File: src/rtl/constants_pkg.sv
// Shared widths and the fetch FSM state encoding for the instruction fetch path.
package constants_pkg;

  localparam int MEMORY_ADDRESS_BITS      = 8;
  localparam int MEMORY_DATA_BITS         = 8;
  localparam int INSTRUCTION_POINTER_BITS = 8;
  localparam int INSTRUCTION_BITS         = 16;

  typedef enum logic [1:0] {
    FETCH_HI,
    FETCH_LO,
    CAPTURE_LO,
    HOLD
  } fetch_state_t;

endpackage

File: src/rtl/instruction_fetch.sv
// Fetches 16-bit big-endian instructions as two byte reads from a 1-cycle-latency ram
// and presents them to the execution stage with a valid/ready handshake and redirect.
module instruction_fetch
  import constants_pkg::*;
#(
  parameter logic [INSTRUCTION_POINTER_BITS-1:0] RESET_VECTOR = 8'h00
) (
  input  logic                                clk,
  input  logic                                reset,
  output logic [MEMORY_ADDRESS_BITS-1:0]      mem_address,
  output logic                                mem_read_en,
  input  logic [MEMORY_DATA_BITS-1:0]         mem_data_in,
  output logic [INSTRUCTION_BITS-1:0]         instr,
  output logic [INSTRUCTION_POINTER_BITS-1:0] instr_pc,
  output logic                                instr_valid,
  input  logic                                instr_ready,
  input  logic                                redirect_en,
  input  logic [INSTRUCTION_POINTER_BITS-1:0] redirect_target
);

  localparam logic [INSTRUCTION_POINTER_BITS-1:0] IP_ONE = INSTRUCTION_POINTER_BITS'(1);
  localparam logic [INSTRUCTION_POINTER_BITS-1:0] IP_TWO = INSTRUCTION_POINTER_BITS'(2);

  fetch_state_t                          state_reg;
  logic [INSTRUCTION_POINTER_BITS-1:0]   ip_reg;
  logic [MEMORY_DATA_BITS-1:0]           instr_buf_hi_reg;

  // Address always tracks ip; the strobe is held off while reset is asserted.
  assign mem_address = MEMORY_ADDRESS_BITS'(ip_reg);
  assign mem_read_en = !reset && (state_reg == FETCH_HI || state_reg == FETCH_LO);

  always_ff @(posedge clk) begin
    if (reset) begin
      state_reg        <= FETCH_HI;
      ip_reg           <= RESET_VECTOR;
      instr            <= '0;
      instr_pc         <= '0;
      instr_buf_hi_reg <= '0;
      instr_valid      <= 1'b0;
    end else if (redirect_en) begin
      // Redirect wins over a simultaneous handshake; any in-flight byte is dropped.
      state_reg   <= FETCH_HI;
      ip_reg      <= redirect_target;
      instr_valid <= 1'b0;
    end else begin
      case (state_reg)
        FETCH_HI: begin
          ip_reg    <= ip_reg + IP_ONE;
          state_reg <= FETCH_LO;
        end
        FETCH_LO: begin
          instr_buf_hi_reg <= mem_data_in;
          ip_reg           <= ip_reg + IP_ONE;
          state_reg        <= CAPTURE_LO;
        end
        CAPTURE_LO: begin
          instr       <= {instr_buf_hi_reg, mem_data_in};
          instr_pc    <= ip_reg - IP_TWO;
          instr_valid <= 1'b1;
          state_reg   <= HOLD;
        end
        HOLD: begin
          if (instr_valid && instr_ready) begin
            instr_valid <= 1'b0;
            state_reg   <= FETCH_HI;
          end
        end
        default: state_reg <= FETCH_HI;
      endcase
    end
  end

endmodule
File: config.mk
export PLATFORM = ihp-sg13g2
export DESIGN_NAME = instruction_fetch
export DESIGN_NICKNAME = d
export VERILOG_FILES = /design/src/rtl/constants_pkg.sv /design/src/rtl/instruction_fetch.sv
export SDC_FILE = /design/constraint.sdc
export NUM_CORES = 1
export LEC_CHECK = 0
export BUFFER_PORTS_ARGS = -buffer_cell sg13g2_buf_2
export CORE_ASPECT_RATIO = 1.1
export CORE_MARGIN = 25
export CORE_UTILIZATION = 40
export DETAILED_ROUTE_END_ITERATION = 10
export PLACE_DENSITY = 0.68
export SETUP_SLACK_MARGIN = 0.15
export SYNTH_ARGS = -nofsm -noshare
export SYNTH_HDL_FRONTEND = slang
export SYNTH_SLANG_ARGS = --single-unit
export TNS_END_PERCENT = 5
File: constraint.sdc
create_clock -name clk -period 1.2 [get_ports clk]
set_clock_uncertainty 0.05 [all_clocks]
set_input_delay 0.24 -clock clk [delete_from_list [all_inputs] [get_ports clk]]
set_output_delay 0.24 -clock clk [all_outputs]
set_load 0.02 [all_outputs]
==> metrics.yaml <==
status: "complete, no violations"
drtIter0Drc: 103
clockBufferDepth: 2
cts_sinks: 43
grt_antenna_before_repair: 0
drive_gt1_share_pct: 21.5
place_area_um2: 4440
largest_reg_flops: 16
die_w_um: 141
first_pass_iters: 4
yosysMostFrequentCell: "nand2_1"
tightest_slew_ps: 329
final_area_um2: 4610
synth_warnings: 1
rsz0062_at_grt: "yes"
cts_tree: "done"
grt_first_pass_wirelength_um: 10600
via_per_inst: 5.00
min_to: "mem_address[6]"
drv_slew: 0
finalCritPeriodShare_pct: 87.7
synth_ff_type: "dfrbpq_1"
routedWlPerCell_um: 21.3
synthCells: 217
r2r_setup_slack_ps: 150
slew_headroom_pct: 86.9
hold_viol_final: 0
setup_violations: 0
wl_metal2_um: 4030
yosysTopAreaCellShare_pct: 57.2
holdCritStartpoint: "reset"
p_leak_nw: 284
grt_overflow_total: 0
hpwl_um: 5630
hold_path_depth: 2
placementRows: 26
syn_to_final_growth_pct: 25.4
synth.area.top_cells: "dfrbpq_1, nand2_1, a21oi_1"
route.metal3.wl_um: 2950
pin_count: 54
core_um2: 8920
taps: 0
maxCapViolations: 0
synth_commonest_cells: "nand2_1, dfrbpq_1, a21oi_1"
die_area_um2: 21300
numCtsBuffers: 9
drc: 0
worst-path-max-fanout: 8
stdcell_count: 330
fin_nets: 347
synth_seq_cells: 43
start_util_pct: 41.3
cp.required_ps: 1260
hold_class: "primary input to register"
grt_max_degree: 9
period_minus_slack_ps: 1050
htree_levels: 3
ant_nets: 0
p_per_area_nw_per_um2: 608
arrival_ps: 1110
timing.fmax_ghz: 0.951
wl_metal4_um: 41
syn-cell-area_um2: 3680
die_y_um: 151
r2r-start: "mem_address[1]"
port_buffers: 53
synth.distinct_cells: 24
regMostFlops: "instr"
cts-root-buf: "buf_4"
vias: 1649
holdWs_ps: 113
syn_avg_cell_area_um2: 17.0
setup-tns-final_ps: 0
worstSetupPathType: "register to register"
grt_util_all_layers_pct: 4.70
n_antenna_cell: 0
worst_slack_ps: 148
place_ws_ps: 72.9
synth_top_cell_by_area: "dfrbpq_1"
ys_seq_area_share_pct: 57.2
drv_fanout: 0
crit_path_end_kind: "register"
dp.cells: 315
max-vdd-ir-drop_v: 0.0114
crit-reg2reg-capture: "mem_address[7]"
startpoint_type: "register"
grt_pass1_vias: 1694
r2r_cells: 5
drt_wl_total_um: 7020
clock_latency_ps: 230
path_clk_slew_ps: 50
routabilityCongestion: 0.489
==> power by group <==
part           switching [mW]  internal, mW  total [mW]
clock network           0.322         0.288       0.610
logic                   0.114        0.0763       0.190
registers              0.0246          1.98        2.00
==> cells by family (layout without fill, tap and decap cells) <==
kind of cell    count (synthesis)  after routing  synth area share, %
buf+inv                        21             92                 5.28
xor+xnor                        9              9                 3.55
simple gates                   87             87                 19.6
mux                             1              1                0.493
other cells                     1             43                0.197
flops                          43             43                 57.2
compound gates                 55             55                 13.6
==> layer usage <==
layer | vias up | global-route usage, % | part of all wire, %
Metal1 | 936 | - | -
Metal3 | 10 | 7.34 | 42
Metal4 | 0 | 0 | 0.58
Metal5 | - | 0 | 0
Metal2 | 703 | 12.1 | 57
==> stage by stage <==
step           total power, mW  utilization [%]
2_1_floorplan             2.15                -
3_3_place_gp              2.22             49.8
3_5_place_dp              2.22             49.8
4_1_cts                   2.83             51.6
5_1_grt                   2.91             51.8
6_report                  2.80             51.8
==> placed cells by master (no fill, tap or decap) <==
cell type  netlist  routed
nor3_1           5       5
nor2b_1          2       2
or3_1            2       2
or4_1            1       1
buf_4            0      10
tiehi            1      43
nand2b_1         4       4
inv_1            6      11
nand4_1          2       2
nor2_1           5       5
nand2_1         58      58
nand3b_1         2       2
a22oi_1          1       1
nor3_2           3       3
dfrbpq_1        43      43
a21oi_1         39      39
buf_2            2      57
o21ai_1         15      15
buf_1           10      14
and2_1           2       2
mux2_1           1       1
nor2_2           1       1
xnor2_1          7       7
xor2_1           2       2
==> layout make-up <==
type,count,area (um2)
Clock buffer,9,131
Clock inverter,5,27.2
Fill cell,534,4300
Inverter,6,32.7
Multi-Input combinational cell,152,1370
Sequential cell,43,2110
Tie cell,43,312
Timing Repair Buffer,72,633
==> worst max path at each step <==
stage / endpoint / depth (start not counted) / slack [ps] / start
after floorplan: mem_address[7] / 5 / 200 / mem_address[1]
after global placement: instr[7] / 6 / 90 / redirect_en
after detailed placement: instr[15] / 6 / 70 / redirect_en
after CTS: mem_address[3] / 5 / 130 / mem_address[1]
after global routing: instr[15] / 5 / 60 / state_reg[0]
final: mem_address[7] / 5 / 150 / mem_address[1]
==> what timing repair did <==
action	CTS	global route
setup endpoints to repair	5	29
hold buffers	0	0
setup buffers	0	1
resized for setup	1	0
pin swaps	0	1
==> worst max-delay path, stage by stage (launching register included) <==
cell      delay (ps)
dfrbpq_1         270
nand3b_1         160
buf_4            120
or3_1            160
xor2_1           100
a21oi_1           70
(Power assumes the default switching activity.)
